`config.mk`:
```
export PLATFORM = asap7
export DESIGN_NAME = rst_step_gen_flat
export DESIGN_NICKNAME = d
export VERILOG_FILES = /design/src/rtl/rst_step_gen_pkg.sv /design/src/rtl/rst_step_gen_if.sv /design/src/rtl/rst_step_gen_btn_debounce.sv /design/src/rtl/rst_step_gen.sv /design/src/flat_wrapper.sv
export SDC_FILE = /design/constraint.sdc
export NUM_CORES = 1
export LEC_CHECK = 0
export BUFFER_PORTS_ARGS = -buffer_cell BUFx2_ASAP7_75t_R
export CAP_MARGIN = 20
export CELL_PAD_IN_SITES_DETAIL_PLACEMENT = 0
export CELL_PAD_IN_SITES_GLOBAL_PLACEMENT = 2
export CORE_ASPECT_RATIO = 0.9
export CORE_UTILIZATION = 45
export CORNER = TC
export CTS_CLUSTER_SIZE = 30
export DETAILED_ROUTE_END_ITERATION = 8
export PLACE_DENSITY = 0.95
export SLEW_MARGIN = 10
export SYNTH_ARGS = -nofsm -noshare
export SYNTH_HDL_FRONTEND = slang
export SYNTH_SLANG_ARGS = --single-unit
```
`constraint.sdc`:
```
# times in ps, capacitances in fF
create_clock -name B_CLK -period 625 [get_ports B_CLK]
set_input_delay 125 -clock B_CLK [delete_from_list [all_inputs] [get_ports B_CLK]]
set_output_delay 125 -clock B_CLK [all_outputs]
set_load 3 [all_outputs]
```
`src/rtl/rst_step_gen_pkg.sv`:
```
// rst_step_pkg: shared reset-FSM state encoding and default parameter values for rst_step_gen.
// Macro STEP_AUTOREPEAT_EN adds the step auto-repeat timing defaults.
package rst_step_pkg;
    typedef enum logic [1:0] {RUN = 2'd0, HOLD = 2'd1, EXTEND = 2'd2} rst_state_t;
    localparam logic [15:0] DEF_DEBOUNCE_CYCLES = 16'd50000;
    localparam logic [7:0]  DEF_RST_HOLD        = 8'd16;
    localparam int          DEF_CNT_W           = 16;
`ifdef STEP_AUTOREPEAT_EN
    localparam logic [23:0] DEF_REPEAT_DELAY    = 24'd5000000;
    localparam logic [23:0] DEF_REPEAT_PERIOD   = 24'd1000000;
`endif
endpackage

```
`src/rtl/rst_step_gen_if.sv`:
```
// rst_step_gen_if: button inputs and conditioned outputs of rst_step_gen.
// BTN_RST/BTN_STEP raw buttons; SYS_RST stretched reset; STEP_PULSE one-cycle strobe; BTN_STEP_DB debounced step level.
interface rst_step_gen_if;
    logic BTN_RST;
    logic BTN_STEP;
    logic SYS_RST;
    logic STEP_PULSE;
    logic BTN_STEP_DB;
    modport master (output BTN_RST, BTN_STEP, input SYS_RST, STEP_PULSE, BTN_STEP_DB);
    modport slave  (input BTN_RST, BTN_STEP, output SYS_RST, STEP_PULSE, BTN_STEP_DB);
endinterface

```
`src/rtl/rst_step_gen_btn_debounce.sv`:
```
// btn_debounce: 2-flop synchroniser plus stable-count debouncer for one raw button.
// Ports: B_CLK clock, RST sync active-high reset, btn raw input, db debounced level.
module btn_debounce
    import rst_step_pkg::*;
#(
    parameter logic [15:0] DEBOUNCE_CYCLES = DEF_DEBOUNCE_CYCLES,
    parameter int          CNT_W           = DEF_CNT_W
)(
    input  logic B_CLK,
    input  logic RST,
    input  logic btn,
    output logic db
);
    localparam logic [CNT_W-1:0] LAST = CNT_W'(DEBOUNCE_CYCLES - 16'd1);
    logic s1, s2;
    logic [CNT_W-1:0] cnt;
    always_ff @(posedge B_CLK) begin
        if (RST) begin
            s1  <= 1'b0;
            s2  <= 1'b0;
            db  <= 1'b0;
            cnt <= '0;
        end else begin
            s1 <= btn;
            s2 <= s1;
            if (s2 == db) cnt <= '0;
            else if (cnt == LAST) begin
                db  <= s2;
                cnt <= '0;
            end else cnt <= cnt + CNT_W'(1);
        end
    end
endmodule

```
`src/rtl/rst_step_gen.sv`:
```
// rst_step_gen: debounces reset/step buttons, produces a stretched SYS_RST and a one-cycle STEP_PULSE.
// Ports: B_CLK board clock, RST sync active-high reset, bus (slave) carrying buttons and conditioned outputs.
// Optional macro STEP_AUTOREPEAT_EN: repeats STEP_PULSE while the step button is held.
module rst_step_gen
    import rst_step_pkg::*;
#(
    parameter logic [15:0] DEBOUNCE_CYCLES = DEF_DEBOUNCE_CYCLES,
    parameter logic [7:0]  RST_HOLD        = DEF_RST_HOLD,
    parameter int          CNT_W           = DEF_CNT_W
`ifdef STEP_AUTOREPEAT_EN
    ,
    parameter logic [23:0] REPEAT_DELAY    = DEF_REPEAT_DELAY,
    parameter logic [23:0] REPEAT_PERIOD   = DEF_REPEAT_PERIOD
`endif
)(
    input logic B_CLK,
    input logic RST,
    rst_step_gen_if.slave bus
);
    logic db_rst, db_step, rst_prev, step_prev;
    logic sys_rst_q, step_pulse_q, step_ok, step_fire;
    logic [7:0] hold_cnt;
    rst_state_t state, nxt;
    btn_debounce #(.DEBOUNCE_CYCLES(DEBOUNCE_CYCLES), .CNT_W(CNT_W)) u_db_rst (
        .B_CLK(B_CLK), .RST(RST), .btn(bus.BTN_RST), .db(db_rst));
    btn_debounce #(.DEBOUNCE_CYCLES(DEBOUNCE_CYCLES), .CNT_W(CNT_W)) u_db_step (
        .B_CLK(B_CLK), .RST(RST), .btn(bus.BTN_STEP), .db(db_step));
    always_comb begin
        nxt = HOLD;
        case (state)
            RUN:     nxt = (db_rst & ~rst_prev) ? HOLD : RUN;
            HOLD:    nxt = (hold_cnt == RST_HOLD - 8'd1) ? (db_rst ? EXTEND : RUN) : HOLD;
            EXTEND:  nxt = db_rst ? EXTEND : RUN;
            default: nxt = HOLD;
        endcase
    end
    // A step edge only counts when reset is neither active nor being entered on this edge.
    assign step_ok = db_step & ~step_prev & (state == RUN) & (nxt == RUN);
    always_ff @(posedge B_CLK) begin
        if (RST) begin
            state        <= HOLD;
            hold_cnt     <= 8'd0;
            sys_rst_q    <= 1'b1;
            step_pulse_q <= 1'b0;
            rst_prev     <= 1'b0;
            step_prev    <= 1'b0;
        end else begin
            state        <= nxt;
            hold_cnt     <= (state == HOLD && nxt == HOLD) ? hold_cnt + 8'd1 : 8'd0;
            sys_rst_q    <= (nxt != RUN);
            step_pulse_q <= step_fire;
            rst_prev     <= db_rst;
            step_prev    <= db_step;
        end
    end
`ifdef STEP_AUTOREPEAT_EN
    // rpt_cnt counts cycles since the last pulse while held; 0 means idle.
    logic [23:0] rpt_cnt;
    logic rpt_first, running, rpt_fire;
    assign running   = (state == RUN) & (nxt == RUN);
    assign rpt_fire  = running & db_step & (rpt_cnt != 24'd0) &
                       (rpt_cnt == (rpt_first ? REPEAT_DELAY : REPEAT_PERIOD));
    assign step_fire = step_ok | rpt_fire;
    always_ff @(posedge B_CLK) begin
        if (RST || !db_step || !running) begin
            rpt_cnt   <= 24'd0;
            rpt_first <= 1'b0;
        end else if (step_ok || rpt_fire) begin
            rpt_cnt   <= 24'd1;
            rpt_first <= step_ok;
        end else if (rpt_cnt != 24'd0) rpt_cnt <= rpt_cnt + 24'd1;
    end
`else
    assign step_fire = step_ok;
`endif
    assign bus.SYS_RST     = sys_rst_q;
    assign bus.STEP_PULSE  = step_pulse_q;
    assign bus.BTN_STEP_DB = db_step;
endmodule
```
`src/flat_wrapper.sv`:
```
// flat-port wrapper written by rule: the top's interface ports become plain ports
module rst_step_gen_flat import rst_step_pkg::*;
#(
    parameter logic [15:0] DEBOUNCE_CYCLES = DEF_DEBOUNCE_CYCLES,
    parameter logic [7:0]  RST_HOLD        = DEF_RST_HOLD,
    parameter int          CNT_W           = DEF_CNT_W

)
  (B_CLK, RST, bus_BTN_RST, bus_BTN_STEP, bus_SYS_RST, bus_STEP_PULSE, bus_BTN_STEP_DB);
  rst_step_gen_if bus_i ();
  input logic B_CLK;
  input logic RST;
  input wire logic [$bits(bus_i.BTN_RST)-1:0] bus_BTN_RST;
  input wire logic [$bits(bus_i.BTN_STEP)-1:0] bus_BTN_STEP;
  output wire logic [$bits(bus_i.SYS_RST)-1:0] bus_SYS_RST;
  output wire logic [$bits(bus_i.STEP_PULSE)-1:0] bus_STEP_PULSE;
  output wire logic [$bits(bus_i.BTN_STEP_DB)-1:0] bus_BTN_STEP_DB;
  assign bus_i.BTN_RST = bus_BTN_RST;
  assign bus_i.BTN_STEP = bus_BTN_STEP;
  assign bus_SYS_RST = bus_i.SYS_RST;
  assign bus_STEP_PULSE = bus_i.STEP_PULSE;
  assign bus_BTN_STEP_DB = bus_i.BTN_STEP_DB;
  rst_step_gen #(.DEBOUNCE_CYCLES(DEBOUNCE_CYCLES), .RST_HOLD(RST_HOLD), .CNT_W(CNT_W)) u_core (.B_CLK(B_CLK), .RST(RST), .bus(bus_i));
endmodule
```
==> summary.txt, run 1 <==
Status
  – Status: finished, final reports clean

CTS
  – H-tree Lvls: 2
  – Clock Tree Root: BUFx2
  – Clock slew at reported path FFs: 42 ps
  – Cts hold-fix bufs: 0
  – Cts repair resizes: 0
  – Num CTS Buffers: 5
  – Latest clock arrival within the worst-skew pair: approximately 58 ps
  – CTS sink cnt: 52
  – Post-CTS Setup Bufs: 0
  – Deepest clock path buffer count: 2
  – TritonCTS clock tree: done

Final layout
  – Fin util: roughly 50%
  – Diode count: 0
  – Share of layout cells above drive strength 1: around a quarter
  – Final-stage net count: roughly 240
  – Area grow syn2layout: 6.72%

Die
  – Starting Density: 46.6%
  – Chip width: between 10 and 15 µm
  – Core Area: between 60 and 70 µm²
  – Die Y: ~10 µm
  – Num ports: 7
  – FP Rows: 29
  – Total Die Area: roughly 110 µm²

Global routing
  – Vias in the first global route: around 1,700
  – Largest net degree at the start of global routing: 15
  – First-pass GRT wire length: around 730 µm
  – Tot GR Track Use: between 5 and 6%
  – Remaining global-route overflow: 0

Routing
  – Wire length on M4: 21 µm
  – 1st-iter DRT viols: 18
  – Top Layer Used: M5
  – Count of antenna-violating nets left after detailed routing: 0
  – Vias/cell: ~6.5
  – WL M2: 228 µm
  – DRC violations left: 0
  – Drt first pass iters: 3
  – Routed WL: 434 µm
  – Via Count: roughly 1,900
  – M3 Routed Length: about 180 µm
  – WL/cell: around 1.5 µm

Critical path
  – Sequence of cells on the critical path: INVx1 > BUFx2
  – Worst-path maximum fanout: 4
  – CP max-delay cell: DFFHQNx1
  – Worst Path Required: approximately 500 ps
  – Slowest stage delay, CP: approximately 75 ps
  – Crit. End Element: output pin
  – CP Data Arrival Time: roughly 180 ps
  – WS Path Type: flop to output pin
  – Worst setup SP type: flop

Power and ir drop
  – Peak supply drop: 0.00111 V
  – Leak pwr: around 30 nW
  – PD cells: about 4200 nW/µm²

Timing
  – Worst Tran Pin Value: ~80 ps
  – Final setup TNS: 0 ps
  – Post-route clock period utilization: 49.4%
  – Skew final: 5.74 ps
  – Post-route minimum period: between 300 and 400 ps
  – Worst slew margin: ~74%
  – Final hold violations: 0
  – Max-slew violation count: 0
  – FMAX: 3240 MHz
  – Unrepaired setup endpoints after global routing: false
  – Final setup fails: 0

Yosys
  – Simple-gate portion of the synthesized area: between 30% and 40%
  – Synth warn: 1
  – Register area share after synthesis: 46.9%
  – Largest family of logic cells by synthesized area: simple AND/OR/NAND/NOR gates
  – Post-synthesis xor/xnor area fraction: 5.95%
  – #FFs+latches synth: 52
  – Mapped Cells: 231
  – Adder-Cell Fraction of Synth Area: 0%
  – Syn_area_per_cell: roughly 0.14 µm²
  – Post-synth top flop: DFFHQNx1
  – Netlist cell types: 23
  – Asr flop ratio synth: 0%
  – Syn_nets: about 240
  – Mapped cell area: 32.3 µm²
  – Post-synthesis compound-gate area fraction: 9.47%

Run
  – Maxcap violations: 0

Min path
  – Hold crit path type: flop to flop

Placed design
  – DP HPWL: 310 µm
  – PortBufs: 6
  – Final RePlAce weighted congestion: about 0.55
==> layer usage <==
metal  global-route usage (%)  vias to the layer above
M1                          -                      816
M2                       13.9                     1030
M3                       7.63                       59
M4                       1.77                        8
M5                       1.98                        0
M6                          0                        0
M7                          0                        -
==> cell usage after synthesis, types with 2 or more instances <==
| cell | count | share of area [%] |
|---|---|---|
| OA211x2 | 6 | 2.2 |
| OR4x2 | 2 | 0.72 |
| OR3x1 | 17 | 4.6 |
| OR2x2 | 4 | 1.1 |
| NOR2x1 | 8 | 2.2 |
| AND3x1 | 28 | 7.6 |
| NAND2x1 | 19 | 5.1 |
| OA21x2 | 3 | 0.95 |
| AND4x1 | 3 | 0.95 |
| OAI21x1 | 15 | 5.4 |
| OR5x1 | 5 | 1.8 |
| BUFx2 | 6 | 1.4 |
| INVx1 | 17 | 2.3 |
| DFFHQNx1 | 52 | 47 |
| XOR2x2 | 9 | 4.5 |
| AND2x2 | 14 | 3.8 |
| XNOR2x2 | 3 | 1.5 |
| OR4x1 | 14 | 4.4 |
| NOR3x1 | 2 | 0.99 |
==> critical path, delay by kind of cell, from the launching register on <==
family                 cells  cell delay (ps)
flip-flops                 1               75
buffers and inverters      2               52
==> stage by stage <==
| stage | worst slack (ps) | std cells | hold WS [ps] | instance area (µm²) | total power [W] |
|---|---|---|---|---|---|
| 2_1_floorplan | 324 | 231 | 48.7 | 32.3 | 0.000108 |
| 3_3_place_gp | 297 | 288 | 49.7 | 33.9 | 0.000108 |
| 3_5_place_dp | 293 | 288 | 49.5 | 33.9 | 0.000108 |
| 4_1_cts | 312 | 296 | 48.4 | 34.5 | 0.000148 |
| 5_1_grt | 306 | 296 | 49.8 | 34.5 | 0.000150 |
| 6_report | 316 | 296 | 47.9 | 34.5 | 0.000147 |
==> sequential cells by signal, indices dropped and copies added (netlist names) <==
name	count
u_core.u_db_step.db	1
u_core.rst_prev	1
u_core.u_db_rst.cnt	16
u_core.bus.SYS_RST	1
u_core.u_db_rst.s2	1
u_core.u_db_step.s1	1
u_core.u_db_step.cnt	16
u_core.step_prev	1
u_core.u_db_step.s2	1
u_core.hold_cnt	8
u_core.state	2
u_core.u_db_rst.db	1
u_core.u_db_rst.s1	1
u_core.bus.STEP_PULSE	1
==> placed cells by master (no fill, tap or decap), drive strengths merged <==
master,instances
XNOR2,3
NAND2,19
OAI21,15
AND3,28
OR4,16
XOR2,9
OR3,17
OA31,1
NOR3,2
INV,17
AND4,3
DFFHQN,52
AND5,1
OA21,3
BUF,14
OA211,6
AO21,1
OR5,5
AND2,14
OR2,4
NOR2,8
==> where the power goes <==
| part | total [W] | internal, W | switching [W] |
|---|---|---|---|
| Clock | 0.0000432 | 0.0000142 | 0.0000290 |
| Sequential | 0.0000995 | 0.0000985 | 0.00000102 |
| Combinational | 0.00000389 | 0.00000203 | 0.00000184 |
==> final timing paths <==
kind	from	endpoint	slack [ps]	cells after the start
setup / recovery	u_core.u_db_step.db	bus_BTN_STEP_DB	316	2
hold / removal	u_core.u_db_step.s1	u_core.u_db_step.s2	48	1
hold reg to reg	u_core.u_db_step.s1	u_core.u_db_step.s2	48	1
setup reg to reg	u_core.u_db_rst.cnt[0]	u_core.u_db_rst.cnt[13]	322	4
==> cell type report <==
cell class | instances | area, µm²
multi-input combinational | 155 | 15.8
sequential | 52 | 15.2
fill | 341 | 34.8
clock buffer | 8 | 0.627
timing repair buffer | 6 | 0.437
inverter | 17 | 0.744
tap | 58 | 1.69
==> cells by family (layout without fill, tap and decap cells) <==
group	count (synthesis)	after routing
DFF	52	52
xor gates and xnor gates	12	12
and+or+nand+nor	117	117
AOI/OAI and AO/OA	26	26
buffers and inverters	24	31
Note: power is estimated with default switching activity, not from simulation.
==> run 2: changes to the inputs <==
--- a/config.mk
+++ b/config.mk
@@ -10,11 +10,11 @@
 export CELL_PAD_IN_SITES_DETAIL_PLACEMENT = 0
 export CELL_PAD_IN_SITES_GLOBAL_PLACEMENT = 2
 export CORE_ASPECT_RATIO = 0.9
-export CORE_UTILIZATION = 45
+export CORE_UTILIZATION = 38
 export CORNER = TC
 export CTS_CLUSTER_SIZE = 30
 export DETAILED_ROUTE_END_ITERATION = 8
-export PLACE_DENSITY = 0.95
+export PLACE_DENSITY = 0.86
 export SLEW_MARGIN = 10
 export SYNTH_ARGS = -nofsm -noshare
 export SYNTH_HDL_FRONTEND = slang
==> constraint.sdc (replaced) <==
# times in ps, capacitances in fF
create_clock -name B_CLK -period 248 [get_ports B_CLK]
set_input_delay 49.6 -clock B_CLK [delete_from_list [all_inputs] [get_ports B_CLK]]
set_output_delay 49.6 -clock B_CLK [all_outputs]
set_load 3 [all_outputs]
==> run 2 against run 1 <==
Cell count rose by 17%. Die area rose by 15%. Worst setup slack got worse by 310 ps. Design area rose by 13%. First-iteration DRC count rose to 4.4 times the previous value. Clock skew rose by 0.80 ps. Worst hold slack got worse by 32 ps. Core utilization fell by 3.2 points. Critical path type is now flop to flop. Largest cell class unchanged.
==> summary.txt, run 2 (synthesis gave the netlist of run 1 again) <==
Timing
  – FMAX: approximately 4100 MHz
  – Final setup TNS: 0 ps (unchanged)
  – Max-slew violation count: 0 (unchanged)
  – Tightest hold margin: 15.6 ps (-32.4 ps)
  – Post-route clock period utilization: around 100%
  – Final hold violations: 0 (unchanged)
  – Final setup fails: 0 (unchanged)
  – Skew final: 6.54 ps (+0.800 ps)
  – Post-route minimum period: around 250 ps
  – Worst slew margin: 80.2% (+5.8 points)
  – Worst Tran Pin Value: 63.5 ps (-18.6 ps)
  – Unrepaired setup endpoints after global routing: true

Routing
  – WL M2: 218 µm (-4.4%)
  – Vias/cell: 6.10 (-5.6%)
  – DRC violations left: 0 (unchanged)
  – 1st-iter DRT viols: 80 (+62)
  – Drt first pass iters: 2 (-1)
  – Routed WL: 477 µm (+9.9%)
  – WL/cell: 1.37 µm (-6.2%)
  – Via Count: 2,118 (+11%)
  – Wire length on M4: 27 µm (+29%)
  – Count of antenna-violating nets left after detailed routing: 0 (unchanged)
  – M3 Routed Length: 221 µm (+26%)

Placed design
  – PortBufs: 6 (unchanged)
  – DP HPWL: 355 µm (+14%)
  – Final RePlAce weighted congestion: 0.529 (-3.5%)

Critical path
  – Worst reg2reg setup slack: 2 ps (-320 ps)
  – FF-to-FF Start: u_core.u_db_rst.cnt[0]
  – RR Endpoint: u_core.u_db_rst.cnt[7]
  – Worst setup SP type: flop
  – Reg2reg path depth: 5 (+1)
  – Worst Path Required: 296 ps (-204 ps)
  – Worst Setup EP: u_core.u_db_rst.cnt[7]
  – CP Data Arrival Time: 294 ps (+110 ps)
  – Crit. End Element: flop
  – Crit path launch: u_core.u_db_rst.cnt[0]
  – WS Path Type: flop to flop
  – Worst-path maximum fanout: 9 (+5)

CTS
  – CTS sink cnt: 52 (unchanged)
  – Deepest clock path buffer count: 2 (unchanged)
  – Clock Tree Root: BUFx2
  – Num CTS Buffers: 5 (unchanged)
  – TritonCTS clock tree: done
  – Latest clock arrival within the worst-skew pair: 60 ps (+2 ps)
  – Clock slew at reported path FFs: 50 ps (+8 ps)
  – H-tree Lvls: 2 (unchanged)

Final layout
  – Diode count: 0 (unchanged)
  – Multi-input gate area: 16.1 µm² (+1.8%)
  – Commonest non-fill, non-tap cell in the layout: DFFHQNx1
  – Biggest regs: u_core.u_db_rst.cnt x16, u_core.u_db_step.cnt x16, u_core.hold_cnt x8
  – Area grow syn2layout: 20.2%
  – Final-stage net count: 286 (+19%)
  – Share of layout cells above drive strength 1: 37.1% (+14 points)
  – Sequential cell area: 15.2 µm² (unchanged)
  – Fillers: 431 (+26%)
  – Commonest non-fill, non-tap cells in the layout: 52 x DFFHQNx1, 43 x BUFx3, 28 x AND3x1
  – Fin util: 46.6% (-3.2 points)

Die
  – Num ports: 7 (unchanged)
  – Chip width: 11.7 µm (+7.2%)
  – FP Rows: 32 (+10%)
  – Die Y: 10.8 µm (+7.1%)
  – Starting Density: 38.7% (-7.9 points)
  – Core Area: 83.5 µm² (+20%)
  – Total Die Area: 126 µm² (+15%)

Power and ir drop
  – Int Power: 0.000286 W (+150%)
  – Clock share of power: 29.6% (about the same)
  – PD cells: 9680 nW/µm² (+130%)
  – Leak pwr: 38.8 nW (+31%)
  – Switching Fraction: 24.0% (+2.2 points)
  – Psw: 0.0000903 W (+180%)
  – Peak supply drop: 0.00282 V (+150%)
  – Comb pwr share: 4.1% (+1.4 points)
  – Register share of total power: 66.3% (-1.6 points)

Min path
  – Hold wc startpoint: RST
  – Worst Hold Depth: 3 (+2)
  – Hold crit path type: input port to flop

Global routing
  – Vias in the first global route: 1,998 (+18%)
  – Largest net degree at the start of global routing: 17 (+2)
  – Tot GR Track Use: 5.04% (-0.081 points)
  – Remaining global-route overflow: 0 (unchanged)
  – First-pass GRT wire length: 836 µm (+15%)

Status
  – Status: finished, final reports clean

Run
  – Maxcap violations: 0 (unchanged)
-- run 2: worst min path at each step --
stage | endpoint
floorplan | u_core.u_db_rst.s2
global placement | u_core.u_db_step.s2
detailed placement | u_core.u_db_step.s2
CTS | u_core.u_db_step.s1
global route | u_core.u_db_step.s1
finish | u_core.u_db_step.s2
-- run 2: cell type report --
cell class / count / share of cell area [%]
multi-input cells: 155 / 41.5
clock inverters: 2 / 0.487
repair buffers: 51 / 11.2
well taps: 64 / 4.80
clock buffers: 6 / 1.12
flip-flops and latches: 52 / 39.0
inverters: 17 / 1.91
-- run 2: critical path: stages, from the launching register on --
cell and delay, ps:
DFFHQNx1 62, BUFx3 23, OR5x1 42, OR3x2 53, XNOR2x2 37, AND2x4 18
-- run 2: per-stage QoR --
stage / worst slack [ps] / std cells / total power [W] / instance area, µm²
2_1_floorplan: -9.60 / 231 / 0.000271 / 32.6
3_3_place_gp: 2.61 / 329 / 0.000275 / 37.4
3_5_place_dp: 1.01 / 329 / 0.000275 / 37.4
4_1_cts: -0.514 / 345 / 0.000378 / 38.7
5_1_grt: -2.50 / 347 / 0.000386 / 38.9
6_report: 1.69 / 347 / 0.000376 / 38.9
-- run 2: repair_timing --
action / 4_1_cts / 5_1_grt
setup endpoints to repair: 6 / 17
setup buffers: 6 / 2
pin swaps: 2 / 3
hold endpoints to repair: 2 / 0
resized for setup: 2 / 1
hold buffers: 2 / 0
-- run 2: power by group through the flow --
stage	Combinational [W]	Clock, W	Sequential, W
floorplan	0.00000941	0	0.000262
global placement	0.0000142	0	0.000261
detailed placement	0.0000143	0	0.000261
CTS	0.0000151	0.000113	0.000250
global route	0.0000164	0.000120	0.000250
finish	0.0000155	0.000111	0.000249
-- run 2: routing by layer --
layer	part of all wire, %	up-vias	global-route usage [%]
M1	-	906	-
M2	46	1131	12.2
M3	46	72	9.41
M4	5.7	9	1.41
M5	2.3	0	1.67
M6	0	0	0
M7	0	-	0
